**config.mk**
```make
export PLATFORM = asap7
export DESIGN_NAME = hazard_forward_unit
export DESIGN_NICKNAME = d
export VERILOG_FILES = /design/src/rtl/hazard_forward_unit.sv
export SDC_FILE = /design/constraint.sdc
export NUM_CORES = 1
export LEC_CHECK = 0
export BUFFER_PORTS_ARGS = -buffer_cell BUFx2_ASAP7_75t_R
export CORE_MARGIN = 1
export CORE_UTILIZATION = 55
export CORNER = BC
export DETAILED_ROUTE_END_ITERATION = 16
export GPL_TIMING_DRIVEN = 0
export PLACE_DENSITY = 0.88
export SLEW_MARGIN = 30
export SYNTH_ARGS = -nofsm -noshare
export SYNTH_HDL_FRONTEND = slang
export SYNTH_SLANG_ARGS = --single-unit
```
**constraint.sdc**
```tcl
# times in ps, capacitances in fF
create_clock -name clk -period 610 [get_ports clk]
set_input_delay 61 -clock clk [delete_from_list [all_inputs] [get_ports clk]]
set_output_delay 61 -clock clk [all_outputs]
set_load 1 [all_outputs]
```
**src/rtl/hazard_forward_unit.sv**
```systemverilog
// Pipeline hazard unit: registered EX operand-forward selects, load-use stall
// insertion, branch/jump flush sequencing and saturating stall/flush counters.
module hazard_forward_unit #(
  parameter int RW         = 2,
  parameter int LOAD_STALL = 1,
  parameter int RF_BYPASS  = 1,
  parameter int ZERO_REG   = 0,
  parameter int CNT_W      = 16
) (
  input  logic             clk,
  input  logic             reset_n,
  input  logic [RW-1:0]    id_rs1,
  input  logic [RW-1:0]    id_rs2,
  input  logic             id_use_rs1,
  input  logic             id_use_rs2,
  input  logic             id_jump,
  input  logic [RW-1:0]    ex_rd,
  input  logic             ex_reg_write,
  input  logic             ex_mem_read,
  input  logic [RW-1:0]    mem_rd,
  input  logic             mem_reg_write,
  input  logic [RW-1:0]    wb_rd,
  input  logic             wb_reg_write,
  input  logic             ex_branch_taken,
  output logic [1:0]       forward_a,
  output logic [1:0]       forward_b,
  output logic             pc_write,
  output logic             ifid_write,
  output logic             ifid_flush,
  output logic             idex_bubble,
  output logic [CNT_W-1:0] stall_count,
  output logic [CNT_W-1:0] flush_count,
  output logic [1:0]       fsm_state
);

  // Control handshake: pc_write/ifid_write are enables that act in the cycle
  // they are driven; ifid_flush/idex_bubble squash the registers on that same
  // edge. There is no back-pressure path into this unit.

  typedef enum logic [1:0] {
    RUN   = 2'd0,
    STALL = 2'd1,
    FLUSH = 2'd2
  } state_t;

  localparam logic [1:0] STALL_INIT = 2'(LOAD_STALL - 1);

  state_t     state, state_next;
  logic [1:0] stall_left, stall_left_next;
  logic       stall_event, flush_event;
  logic       load_use;
  logic [1:0] fwd_a_next, fwd_b_next;

  function automatic logic reg_match(input logic [RW-1:0] rd, input logic we,
                                     input logic [RW-1:0] rs, input logic used);
    return we && (rd == rs) && used && !((ZERO_REG != 0) && (rd == '0));
  endfunction

  // A load in EX never forwards from EX: the load-use stall covers it.
  function automatic logic [1:0] fwd_code(input logic [RW-1:0] rs, input logic used,
                                          input logic [RW-1:0] e_rd, input logic e_we,
                                          input logic [RW-1:0] m_rd, input logic m_we,
                                          input logic [RW-1:0] w_rd, input logic w_we);
    if (reg_match(e_rd, e_we, rs, used))
      return 2'd2;
    else if (reg_match(m_rd, m_we, rs, used))
      return 2'd1;
    else if ((RF_BYPASS == 0) && reg_match(w_rd, w_we, rs, used))
      return 2'd3;
    else
      return 2'd0;
  endfunction

  always_comb begin
    fwd_a_next = fwd_code(id_rs1, id_use_rs1, ex_rd, ex_reg_write && !ex_mem_read,
                          mem_rd, mem_reg_write, wb_rd, wb_reg_write);
    fwd_b_next = fwd_code(id_rs2, id_use_rs2, ex_rd, ex_reg_write && !ex_mem_read,
                          mem_rd, mem_reg_write, wb_rd, wb_reg_write);
    load_use   = ex_mem_read && (reg_match(ex_rd, 1'b1, id_rs1, id_use_rs1) ||
                                 reg_match(ex_rd, 1'b1, id_rs2, id_use_rs2));
  end

  always_comb begin
    state_next      = state;
    stall_left_next = stall_left;
    pc_write        = 1'b1;
    ifid_write      = 1'b1;
    ifid_flush      = 1'b0;
    idex_bubble     = 1'b0;
    stall_event     = 1'b0;
    flush_event     = 1'b0;
    if (!reset_n) begin
      state_next      = RUN;
      stall_left_next = 2'd0;
    end else begin
      case (state)
        RUN: begin
          if (ex_branch_taken) begin
            ifid_flush  = 1'b1;
            idex_bubble = 1'b1;
            flush_event = 1'b1;
          end else if (load_use) begin
            pc_write    = 1'b0;
            ifid_write  = 1'b0;
            idex_bubble = 1'b1;
            stall_event = 1'b1;
            if (LOAD_STALL > 1) begin
              stall_left_next = STALL_INIT;
              state_next      = STALL;
            end
          end else if (id_jump) begin
            ifid_flush  = 1'b1;
            flush_event = 1'b1;
            state_next  = FLUSH;
          end
        end
        STALL: begin
          if (ex_branch_taken) begin
            ifid_flush      = 1'b1;
            idex_bubble     = 1'b1;
            flush_event     = 1'b1;
            stall_left_next = 2'd0;
            state_next      = RUN;
          end else begin
            pc_write    = 1'b0;
            ifid_write  = 1'b0;
            idex_bubble = 1'b1;
            stall_event = 1'b1;
            if (stall_left <= 2'd1) begin
              stall_left_next = 2'd0;
              state_next      = RUN;
            end else begin
              stall_left_next = stall_left - 2'd1;
            end
          end
        end
        FLUSH: begin
          // ID holds the squashed slot, so only a taken branch matters here.
          if (ex_branch_taken) begin
            ifid_flush  = 1'b1;
            idex_bubble = 1'b1;
            flush_event = 1'b1;
          end
          state_next = RUN;
        end
        default: begin
          state_next      = RUN;
          stall_left_next = 2'd0;
        end
      endcase
    end
  end

  always_ff @(posedge clk) begin
    if (!reset_n) begin
      state       <= RUN;
      stall_left  <= 2'd0;
      forward_a   <= 2'd0;
      forward_b   <= 2'd0;
      stall_count <= '0;
      flush_count <= '0;
    end else begin
      state      <= state_next;
      stall_left <= stall_left_next;
      if (idex_bubble) begin
        forward_a <= 2'd0;
        forward_b <= 2'd0;
      end else if (ifid_write) begin
        forward_a <= fwd_a_next;
        forward_b <= fwd_b_next;
      end
      if (stall_event && (stall_count != '1))
        stall_count <= stall_count + 1'b1;
      if (flush_event && (flush_count != '1))
        flush_count <= flush_count + 1'b1;
    end
  end

  assign fsm_state = state;

endmodule
```
# Word-level counts from Yosys, hierarchy flattened
# Index checks and enable logic that the tools add are counted.
dict set report word_totals {
  inputBits 20
  latchBits 0
  out_inout_bits 42
  n_memories 0
  elab_cells 75
  mem_bits_ro 0
  ff_bits 40
  mem_bits_rw 0
}
dict set report classes {
  bitwise 1
  reduce_logical 21
  div_mod_pow 0
  mul 0
  n_eq_ne 12
  addsub 3
  mux 31
  magnitude_cmp 1
  shift 0
}
# cell n
set ops {}
lappend ops {{adder 16 x 1 -> 16 bit, second input constant} 2}
lappend ops {{!= test 16 bit, second input constant} 2}
lappend ops {{2-to-1 mux 2 bit} 9}
lappend ops {{2-to-1 mux 1 bit} 16}
lappend ops {{logical AND 1 bit} 14}
lappend ops {{== test 2 bit} 4}
lappend ops {{case mux 2 bit (2 select lines)} 2}
lappend ops {{!= test 2 bit, second input constant} 3}
lappend ops {{case mux 1 bit (2 select lines)} 3}
lappend ops {{OR reduction 2 bit} 3}
lappend ops {{AND reduction 4 bit} 1}
lappend ops {{!= test 3 bit, second input constant} 1}
lappend ops {{case mux 1 bit (3 select lines)} 1}
lappend ops {{== test 2 x 1 -> 1 bit, second input constant} 1}
lappend ops {{== test 2 bit, second input constant} 1}
lappend ops {{<= comparator 2 x 1 -> 1 bit, second input constant} 1}
lappend ops {{logical NOT 2 bit} 1}
lappend ops {{subtractor 2 x 1 -> 2 bit, second input constant} 1}
lappend ops {{logical NOT 1 bit} 1}
lappend ops {{logical OR 1 bit} 1}
lappend ops {{inverter 1 bit} 1}

# Longest topological paths before layout
# Gate-level depths: netlist of the first run.
dict set report logic_depth {
  depth_word 9
  ltp_mapped 7
  ltp_nobuf 6
}

# Worst setup path after synthesis of the first run
# OpenSTA, ideal clock, no wires.
dict set report synth_timing {
  kind {in2reg}
  startpoint {in id_rs2[1]}
  endpoint {reg flush_count[3]}
  path_buffers 1
  t_arrival_ps 219.0
  slack_ps 375.9
  cell_stages 7
  setup_time_ps 15.0
  required_ps 595.0
  path_cell_list {XNOR2x2 > AND5x1 > OR3x1 > BUFx2 > OR4x1 > XNOR2x2 > AND2x2}
}
dict set report synth_between {
  elab_chain_cells 9
}
# item line
set synth_lines {}
lappend synth_lines {{start: declaration} 13} ;# input logic [RW-1:0] id_rs2,
lappend synth_lines {{== test 2 bit} 56} ;# return we && (rd == rs) && used && !((ZERO_REG != 0) && (rd == '0));
lappend synth_lines {{logical AND 1 bit} 56}
lappend synth_lines {{logical OR 1 bit} 79} ;# load_use = ex_mem_read && (reg_match(ex_rd, 1'b1, id_rs1, id_use_rs1) ||
lappend synth_lines {{logical AND 1 bit} 79}
lappend synth_lines {{2-to-1 mux 1 bit} 102} ;# end else if (load_use) begin
lappend synth_lines {{2-to-1 mux 1 bit} 98} ;# if (ex_branch_taken) begin
lappend synth_lines {{case mux 1 bit (2 select lines)} 96} ;# case (state)
lappend synth_lines {{2-to-1 mux 1 bit} 92} ;# if (!reset_n) begin
lappend synth_lines {{logical AND 1 bit} 174} ;# if (flush_event && (flush_count != '1))
lappend synth_lines {{end signal: assignment} 175} ;# flush_count <= flush_count + 1'b1;
lappend synth_lines {{end: declaration} 32} ;# output logic [CNT_W-1:0] flush_count,
# No other way between the ends.
# A chain may end at the register's enable or synchronous reset.

# Worst setup path in the final report of the first run
dict set report layout_timing {
  startpoint {in ex_rd[1]}
  endpoint {out ifid_flush}
}
dict set report layout_between {
  elab_chain_cells 8
  word_cells_on_any_way 10
  cone_classes {eq/ne: 2; mux: 4; reduce/logical: 4}
}
# item line
set layout_lines {}
lappend layout_lines {{start: declaration} 17} ;# input logic [RW-1:0] ex_rd,
lappend layout_lines {{== test 2 bit} 56}
lappend layout_lines {{logical AND 1 bit} 56}
lappend layout_lines {{logical OR 1 bit *} 79}
lappend layout_lines {{logical AND 1 bit *} 79}
lappend layout_lines {{2-to-1 mux 1 bit *} 102}
lappend layout_lines {{2-to-1 mux 1 bit *} 98}
lappend layout_lines {{case mux 1 bit (2 select lines) *} 96}
lappend layout_lines {{2-to-1 mux 1 bit *} 92}
lappend layout_lines {{end: declaration} 29} ;# output logic ifid_flush,
# Mark *: on every way between the ends. The rest lies on a longest branch, timed or not.

==> results.cfg, run 1 <==
[grt]
grt-ovfl-total = 0
track_usage = 0.0777
use_m2 = 0.147
gr-usage-m3 = 0.159
gr-usage-m4 = 0.0373
grt_pass1_wl_um = 873
grt_pass1_vias = 2081
busiest_layer = M3
grt_max_degree = 14

[setup_path]
crit_required_ps = 549
crit_start = ex_rd[1]
r2r_cells = 7
worstPathArrival_ps = 207
cp_max_fo = 10
cpPeakStageDelay_ps = 30
crit_path_end_kind = output pin
critPathSlowestCell = AND5x1
r2r_end = stall_count[0]
path_class = primary input to output pin
rr_startpoint = stall_count[8]
cp_common_cell = BUFx2
worstSetupStartpointType = primary input
crit_chain = BUFx2 > XNOR2x2 > AND5x1 > OR3x1 > BUFx2 > NOR2x1 > BUFx2
r2r_slack_ps = 366

[clock_network]
cts_tree = done
clockBufferDepth = 2
htreeDepth = 2
clk_latency_ps = 41
cts_buffers = 5
post-cts-setup-buffers = 0
cts_resized = 0
cts_sinks = 37
clk_pin_slew_ps = 28
cts-root-buf = BUFx2
cts-hold-fix-buffers = 0

[power_and_ir_drop]
vdd_drop_max_mv = 1.48
p_leak_nw = 24.1
p_per_area_mw_per_mm2 = 5250

[cells_and_area]
nets = 310
drive_gt1_frac = 0.474
area_growth_pct = 23.0
fin_util = 0.706
num_antenna_cells = 0
fill_cells = 263
final_cells = 343

[synth]
synth_area_leaders = DFFHQNx1 37%, XNOR2x2 11%, INVx1 6.0%
syn_area_per_cell_um2 = 0.128
yosysWarningCount = 1
synth.most_common_cell = INVx1
syn_inst = 226
yosys_most_used_dff = DFFHQNx1
synth_top_cell_area_share = 0.373
synth_area_um2 = 29.0
ys_seq_area_frac = 0.373
async_reset_ff_frac = 0
ys_top_cells_by_count = 40 x INVx1, 37 x DFFHQNx1, 19 x XNOR2x2, 14 x AND2x2
synth_seq_cells = 37
synth_top_cell_by_area = DFFHQNx1
ys_types = 30
syn-num-nets = 246

[floorplan]
die_w_um = 9.26
die_y_um = 9.26
fp-row-count = 26
core-area_um2 = 50.4
ios = 62
die-area_um2 = 85.7
start_util = 0.574

[route]
firstDrtPassIters = 4
wl_per_cell_um = 1.54
viasPerCell = 6.36
routed_wl_um = 528
drc = 0
ant_nets = 0
num_vias = 2180
drt_iter0_markers = 30

[placement]
io_buffers = 57
dp.cells = 335
gp_congestion = 0.514
hpwl_um = 424
place_ws_ps = 343

[timing]
slew_viol_final = 0
finalHoldViolations = 0
skew_ps = 4.96
finalCritPeriodShare = 0.440
timing.slew.headroom = 0.866
setup_slack_ps = 342
rsz0062_at_grt = no
max_freq_mhz = 3730
fin_crit_ps = 268
tightestPinTransition_ps = 43.0
setup_viol = 0
fin_setup_tns_ps = 0

[worst_hold_path]
min_path_cells = 2
hold_path_class = primary input to flip-flop
holdCritStartpoint = id_jump
min_to = fsm_state[1]

[job]
max_cap_viol_count = 0

[run_status]
status = complete, no violations
## metrics by stage
step / cell area (um2) / hold slack [ps] / total power, mW
final: 35.6 / 31.0 / 0.187
after global routing: 35.6 / 28.9 / 0.191
after CTS: 35.6 / 30.1 / 0.187
after detailed placement: 34.6 / 39.3 / 0.120
after global placement: 34.6 / 38.9 / 0.120
after floorplan: 29.0 / 37.5 / 0.113
## critical path: cells and delay by family
family | cells | cell delay (ps)
buffers and inverters | 3 | 58
xor gates and xnor gates | 1 | 22
and+or+nand+nor | 3 | 64
## how the worst max path moves through the flow
stage / end / slack (ps) / cells past startpoint
5_1_grt: ifid_flush / 338 / 7
6_report: ifid_flush / 342 / 7
4_1_cts: ifid_flush / 343 / 7
3_3_place_gp: ifid_flush / 343 / 7
2_1_floorplan: flush_count[3] / 376 / 7
3_5_place_dp: ifid_flush / 343 / 7
## power by group
part / total, mW / switching, mW / internal, mW
combinational: 0.0225 / 0.0106 / 0.0118
clock: 0.0704 / 0.0351 / 0.0353
sequential: 0.0939 / 0.00138 / 0.0925
## state kept, by name (all words and copies together), names as in the netlist
register,count
stall_count,16
forward_b,2
fsm_state,1
flush_count,16
forward_a,2
## layout by cell type (no fill, tap or decap), types with 2 or more instances in the layout
master,instances
BUFx2,69
INVx1,40
DFFHQNx1,37
XNOR2x2,19
AND2x2,14
OA211x2,13
OR3x1,13
OAI21x1,12
AND3x1,11
OR4x1,8
NAND2x1,7
OR5x1,7
OR2x2,5
AND5x1,4
AOI21x1,4
OA21x2,3
NOR2x1,3
OR3x4,3
BUFx3,2
OR4x2,2
AND4x1,2
XNOR2x1,2
## kinds of logic after synthesis
logic type	synth area share
AO/OA/AOI/OAI	0.130
other	0.00151
XOR/XNOR	0.117
AND/OR/NAND/NOR	0.285
flip-flops	0.373
buffers and inverters	0.0932
## cell type report
cell class / instances / area, um2 / share of cell area
Sequential cell: 37 / 10.8 / 0.303
Buffer: 10 / 0.948 / 0.0266
Multi-Input combinational cell: 138 / 15.4 / 0.433
Tap cell: 52 / 1.52 / 0.0426
Tie cell: 1 / 0.0437 / 0.00123
Inverter: 40 / 1.75 / 0.0491
Timing Repair Buffer: 57 / 4.16 / 0.117
Clock inverter: 2 / 0.175 / 0.00491
Clock buffer: 6 / 0.802 / 0.0225
## metal layers
metal  wire length, um  part of all wire  vias to the layer above
M6                   0                 0                        0
M4                  51             0.097                       38
M1                   -                 -                      883
M7                   0                 0                        -
M5                  28             0.053                        0
M2                 185              0.35                     1116
M3                 263              0.50                      143
No activity file was read; power rests on OpenSTA's default activity.
==> inputs of run 2 (changes only) <==
--- a/config.mk
+++ b/config.mk
@@ -7,11 +7,11 @@
 export LEC_CHECK = 0
 export BUFFER_PORTS_ARGS = -buffer_cell BUFx2_ASAP7_75t_R
 export CORE_MARGIN = 1
-export CORE_UTILIZATION = 55
+export CORE_UTILIZATION = 53
 export CORNER = BC
 export DETAILED_ROUTE_END_ITERATION = 16
 export GPL_TIMING_DRIVEN = 0
-export PLACE_DENSITY = 0.88
+export PLACE_DENSITY = 0.85
 export SLEW_MARGIN = 30
 export SYNTH_ARGS = -nofsm -noshare
 export SYNTH_HDL_FRONTEND = slang
==> constraint.sdc (replaced) <==
# times in ps, capacitances in fF
create_clock -name clk -period 270 [get_ports clk]
set_input_delay 27 -clock clk [delete_from_list [all_inputs] [get_ports clk]]
set_output_delay 27 -clock clk [all_outputs]
set_load 1 [all_outputs]
==> run 2 against run 1 <==
Compared with the run above: worst setup slack worse by 310 ps; first-iteration DRC count up 17%; final area fell by 0.53%; via count shrank 2.7%; clock-buffer cell count up 2; non-clock buffer count is 2 higher; wire length down 4.0%; die area is 3.0% higher; flip-flop and latch count did not move; register-to-register slack got worse by 340 ps; final cell count grew 1.2%; global-route usage decreased by 0.48 points.
==> results.cfg, run 2 (same netlist as run 1, synthesis figures left out) <==
[cells_and_area]
top_regs = flush_count: 16 flops, stall_count: 16 flops
num_antenna_cells = 0
area_growth_pct = 22.3
drive_gt1_frac = 0.478
final_common_cell = BUFx2
fill_cells = 295
seqCellArea_um2 = 10.8
multiInputGateArea_um2 = 15.4
nets = 312
mostFrequentLayoutCells = 74 x BUFx2, 40 x INVx1, 37 x DFFHQNx1

[setup_path]
crit_path_end_kind = flip-flop
cpPeakStageDelay_ps = 55
crit_required_ps = 301
worstSetupStartpointType = flip-flop
crit_start = stall_count[8]
rr_startpoint = stall_count[8]
r2r_end = stall_count[0]
cp_max_fo = 10
cp_common_cell = OR5x1
r2r_slack_ps = 29
critPathSlowestCell = DFFHQNx1
path_class = flip-flop to flip-flop
r2r_cells = 7
crit_chain = OR5x1 > OR5x1 > OA21x2 > NAND2x2 > BUFx12f > XNOR2x1 > AND2x4
worstPathArrival_ps = 272
crit_end = stall_count[0]

[grt]
grt-ovfl-total = 0
grt_pass1_wl_um = 841
track_usage = 0.0729
grt_pass1_vias = 2122
grt_max_degree = 11

[clock_network]
htreeDepth = 2
cts-hold-fix-buffers = 1
cts-root-buf = BUFx2
cts_sinks = 37
cts_buffers = 5
clk_latency_ps = 38
clk_pin_slew_ps = 24
post-cts-setup-buffers = 0
cts_tree = done
clockBufferDepth = 2
cts_resized = 0

[placement]
hpwl_um = 413
gp_congestion = 0.516
io_buffers = 57

[worst_hold_path]
holdCritStartpoint = id_use_rs1
hold_path_class = primary input to flip-flop

[power_and_ir_drop]
p_per_area_mw_per_mm2 = 10400
swShare = 0.252
vdd_drop_max_mv = 2.81
combPwrFrac = 0.139
p_seq_frac = 0.576
power_frac_clock = 0.284
internal_power_mw = 0.275
fin_total_pwr_mw = 0.368
p_sw_mw = 0.0927
p_leak_nw = 23.7

[timing]
setup_viol = 0
finalHoldViolations = 0
fin_setup_tns_ps = 0
slew_viol_final = 0
skew_ps = 3.31
tightestPinTransition_ps = 42.3
max_freq_mhz = 4150
finalCritPeriodShare = 0.893
rsz0062_at_grt = no
holdWs_ps = 1.93
fin_crit_ps = 241
timing.slew.headroom = 0.868

[run_status]
status = complete, no violations

[route]
wl_per_cell_um = 1.46
viasPerCell = 6.12
routed_wl_um = 507
num_vias = 2122
drt_iter0_markers = 35
drc = 0
firstDrtPassIters = 3
ant_nets = 0

[floorplan]
die_w_um = 9.39
core-area_um2 = 53.5
start_util = 0.541
fp-row-count = 27
ios = 62
die_y_um = 9.39
die-area_um2 = 88.2

[job]
max_cap_viol_count = 0
run 2: final cells by class:
cell class,instances,share of cell area
Multi-Input combinational cell,138,0.436
Timing Repair Buffer,59,0.121
Tap cell,54,0.0445
Sequential cell,37,0.305
Tie cell,1,0.00124
Inverter,40,0.0494
Clock buffer,8,0.0165
Buffer,10,0.0268
run 2: how the worst min path moves through the flow:
stage                 endpoint  cells past startpoint
6_report          forward_a[0]                      2
5_1_grt           forward_a[0]                      2
4_1_cts           forward_b[0]                      2
3_5_place_dp   stall_count[15]                      1
3_3_place_gp   stall_count[15]                      1
2_1_floorplan     fsm_state[1]                      1
run 2: routing by layer:
layer | routed length (um) | vias to the layer above | GRT usage
M6 | 0 | 0 | 0
M1 | - | 887 | -
M7 | 0 | - | 0
M3 | 248 | 101 | 0.146
M4 | 50 | 31 | 0.0373
M2 | 188 | 1103 | 0.144
M5 | 19 | 0 | 0.0287
run 2: power groups by stage:
stage	logic, mW	clock network, mW	registers (mW)
floorplan	0.0358	0	0.220
global placement	0.0502	0	0.220
detailed placement	0.0508	0	0.220
CTS	0.0512	0.105	0.212
global route	0.0535	0.111	0.212
finish	0.0513	0.104	0.212
run 2: worst max-delay path, delay by kind of cell, from the launching register on:
kind / cells / cell delay, ps
XOR/XNOR: 1 / 17
buffers and inverters: 1 / 18
AND/OR/NAND/NOR: 4 / 114
flip-flops: 1 / 55
AO/OA/AOI/OAI: 1 / 25
run 2: per-stage QoR:
| step | std cells | instance area [um2] | worst slack, ps | util |
|---|---|---|---|---|
| after detailed placement | 337 | 34.7 | 30.7 | 0.648 |
| after CTS | 346 | 35.3 | 30.7 | 0.660 |
| after global placement | 337 | 34.7 | 29.4 | 0.648 |
| after global routing | 347 | 35.4 | 21.5 | 0.661 |
| final | 347 | 35.4 | 29.0 | 0.661 |
| after floorplan | 226 | 29.0 | 40.9 | - |
==> inputs of run 3 (changes only) <==
--- a/config.mk
+++ b/config.mk
@@ -5,9 +5,10 @@
 export SDC_FILE = /design/constraint.sdc
 export NUM_CORES = 1
 export LEC_CHECK = 0
+export ABC_AREA = 1
 export BUFFER_PORTS_ARGS = -buffer_cell BUFx2_ASAP7_75t_R
 export CORE_MARGIN = 1
-export CORE_UTILIZATION = 53
+export CORE_UTILIZATION = 55
 export CORNER = BC
 export DETAILED_ROUTE_END_ITERATION = 16
 export GPL_TIMING_DRIVEN = 0
==> run 3 against run 2 <==
Compared with the run above: non-clock buffer count down 1; final area is 30% higher; largest power group unchanged; critical path depth up 2; flip-flop and latch count stayed put; hold slack better by 1.5 ps; synthesized area rose by 37%; largest cell class unchanged; final cell count increased by 25%.
==> results.cfg, run 3 <==
[cells_and_area]
drive_gt1_frac = 0.359
num_antenna_cells = 0
fin_util = 0.653
nets = 392
top_regs = flush_count: 16 flops, stall_count: 16 flops
area_growth_pct = 16.4
final_common_cell = BUFx2
mostFrequentLayoutCells = 69 x BUFx2, 47 x INVx1, 37 x DFFHQNx1
final_cells = 435

[timing]
tightestPinTransition_ps = 65.2
holdWs_ps = 3.42
fin_setup_tns_ps = 0
fin_crit_ps = 233
finalHoldViolations = 0
rsz0062_at_grt = no
finalCritPeriodShare = 0.861
max_freq_mhz = 4300
skew_ps = 3.21
timing.slew.headroom = 0.796
setup_viol = 0
slew_viol_final = 0

[route]
routed_wl_um = 666
viasPerCell = 5.91
num_vias = 2571
drt_iter0_markers = 31
ant_nets = 0
wl_per_cell_um = 1.53
firstDrtPassIters = 3
drc = 0

[synth]
synth.most_common_cell = INVx1
syn_inst = 309
syn_area_per_cell_um2 = 0.128
synth_area_um2 = 39.6
synth_top_cell_area_share = 0.273
ys_seq_area_frac = 0.273
yosysWarningCount = 1
syn-num-nets = 329
yosys_most_used_dff = DFFHQNx1
synth_area_leaders = DFFHQNx1 27%, AOI21x1 9.1%, XOR2x2 8.9%
async_reset_ff_frac = 0
synth_top_cell_by_area = DFFHQNx1
ys_top_cells_by_count = 47 x INVx1, 37 x DFFHQNx1, 36 x NAND2x1, 31 x AOI21x1, 30 x NOR2x1
ys_types = 30
synth_seq_cells = 37

[setup_path]
worstPathArrival_ps = 260
crit_path_end_kind = flip-flop
r2r_end = flush_count[9]
r2r_slack_ps = 37
cpPeakStageDelay_ps = 56
crit_chain = NOR2x2 > NAND2x2 > NOR3x2 > NAND2x2 > NOR2x2 > INVx6 > BUFx12f > NAND3x1 > AOI21x1
cp_max_fo = 10
crit_required_ps = 297
r2r_cells = 9
rr_startpoint = flush_count[1]
path_class = flip-flop to flip-flop
critPathSlowestCell = DFFHQNx1
worstSetupStartpointType = flip-flop

[grt]
grt_max_degree = 12
track_usage = 0.0756
grt_pass1_wl_um = 1090
grt_pass1_vias = 2555
grt-ovfl-total = 0

[clock_network]
clk_latency_ps = 39
cts-root-buf = BUFx2
htreeDepth = 2
post-cts-setup-buffers = 0
clk_pin_slew_ps = 25
cts_buffers = 5
clockBufferDepth = 2
cts_sinks = 37
cts_resized = 0
cts-hold-fix-buffers = 0
cts_tree = done

[power_and_ir_drop]
p_leak_nw = 29.0
vdd_drop_max_mv = 3.14
p_per_area_mw_per_mm2 = 8460

[floorplan]
fp-row-count = 31
die_w_um = 10.5
ios = 62
core-area_um2 = 70.5
die-area_um2 = 110
die_y_um = 10.5
start_util = 0.561

[worst_hold_path]
min_to = fsm_state[1]
hold_path_class = primary input to flip-flop
holdCritStartpoint = ex_mem_read
min_path_cells = 3

[run_status]
status = complete, no violations

[job]
max_cap_viol_count = 0

[placement]
dp.cells = 427
io_buffers = 56
gp_congestion = 0.556
hpwl_um = 547
==> run 3: cell type report <==
cell class              instances  area (um2)
flip-flops and latches         37        10.8
well taps                      62        1.81
plain buffers                  12        1.30
multi-input cells             207        25.0
inverters                      52        2.45
clock buffers                   8       0.583
fillers                       401        24.5
repair buffers                 56        4.08
tie cells                       1      0.0437
==> run 3: critical path: cells and delay by family (launching register included) <==
kind,cells,cell delay (ps)
compound gates,1,10
buf+inv,2,33
flops,1,56
simple gates,6,113
==> run 3: worst max path at each step <==
stage | start | end | slack [ps] | cells past startpoint
floorplan | stall_count[4] | stall_count[10] | 60 | 9
global placement | id_rs1[0] | pc_write | 39 | 9
detailed placement | id_rs1[0] | pc_write | 39 | 9
CTS | fsm_state[1] | ifid_flush | 37 | 5
global route | flush_count[5] | flush_count[9] | 30 | 9
finish | flush_count[1] | flush_count[9] | 37 | 9
==> run 3: cell families after synthesis <==
logic type	Yosys count	synth area share
buffers and inverters	64	0.0947
AO/OA/AOI/OAI	69	0.209
flip-flops	37	0.273
AND/OR/NAND/NOR	109	0.305
other	1	0.00111
XOR/XNOR	29	0.118
==> run 3: where the power goes <==
group          leakage, nW  internal [mW]  switching (mW)
sequential            6.09          0.209         0.00311
combinational         22.5         0.0308          0.0391
clock                0.348         0.0391          0.0683
total                 29.0          0.279           0.111
==> run 3: routing by layer <==
layer	wire length, um	track usage	up-vias
M5	24	0.0264	0
M2	248	0.149	1337
M3	333	0.161	113
M1	-	-	1089
M7	0	0	-
M6	0	0	0
M4	59	0.0309	32
==> run 3: per-stage QoR <==
stage	power [mW]	worst slack (ps)	cell area (um2)
3_3_place_gp	0.290	39.4	45.4
6_report	0.389	37.5	46.0
3_5_place_dp	0.291	38.6	45.4
5_1_grt	0.399	30.2	46.0
2_1_floorplan	0.275	59.9	39.6
4_1_cts	0.390	37.1	46.0
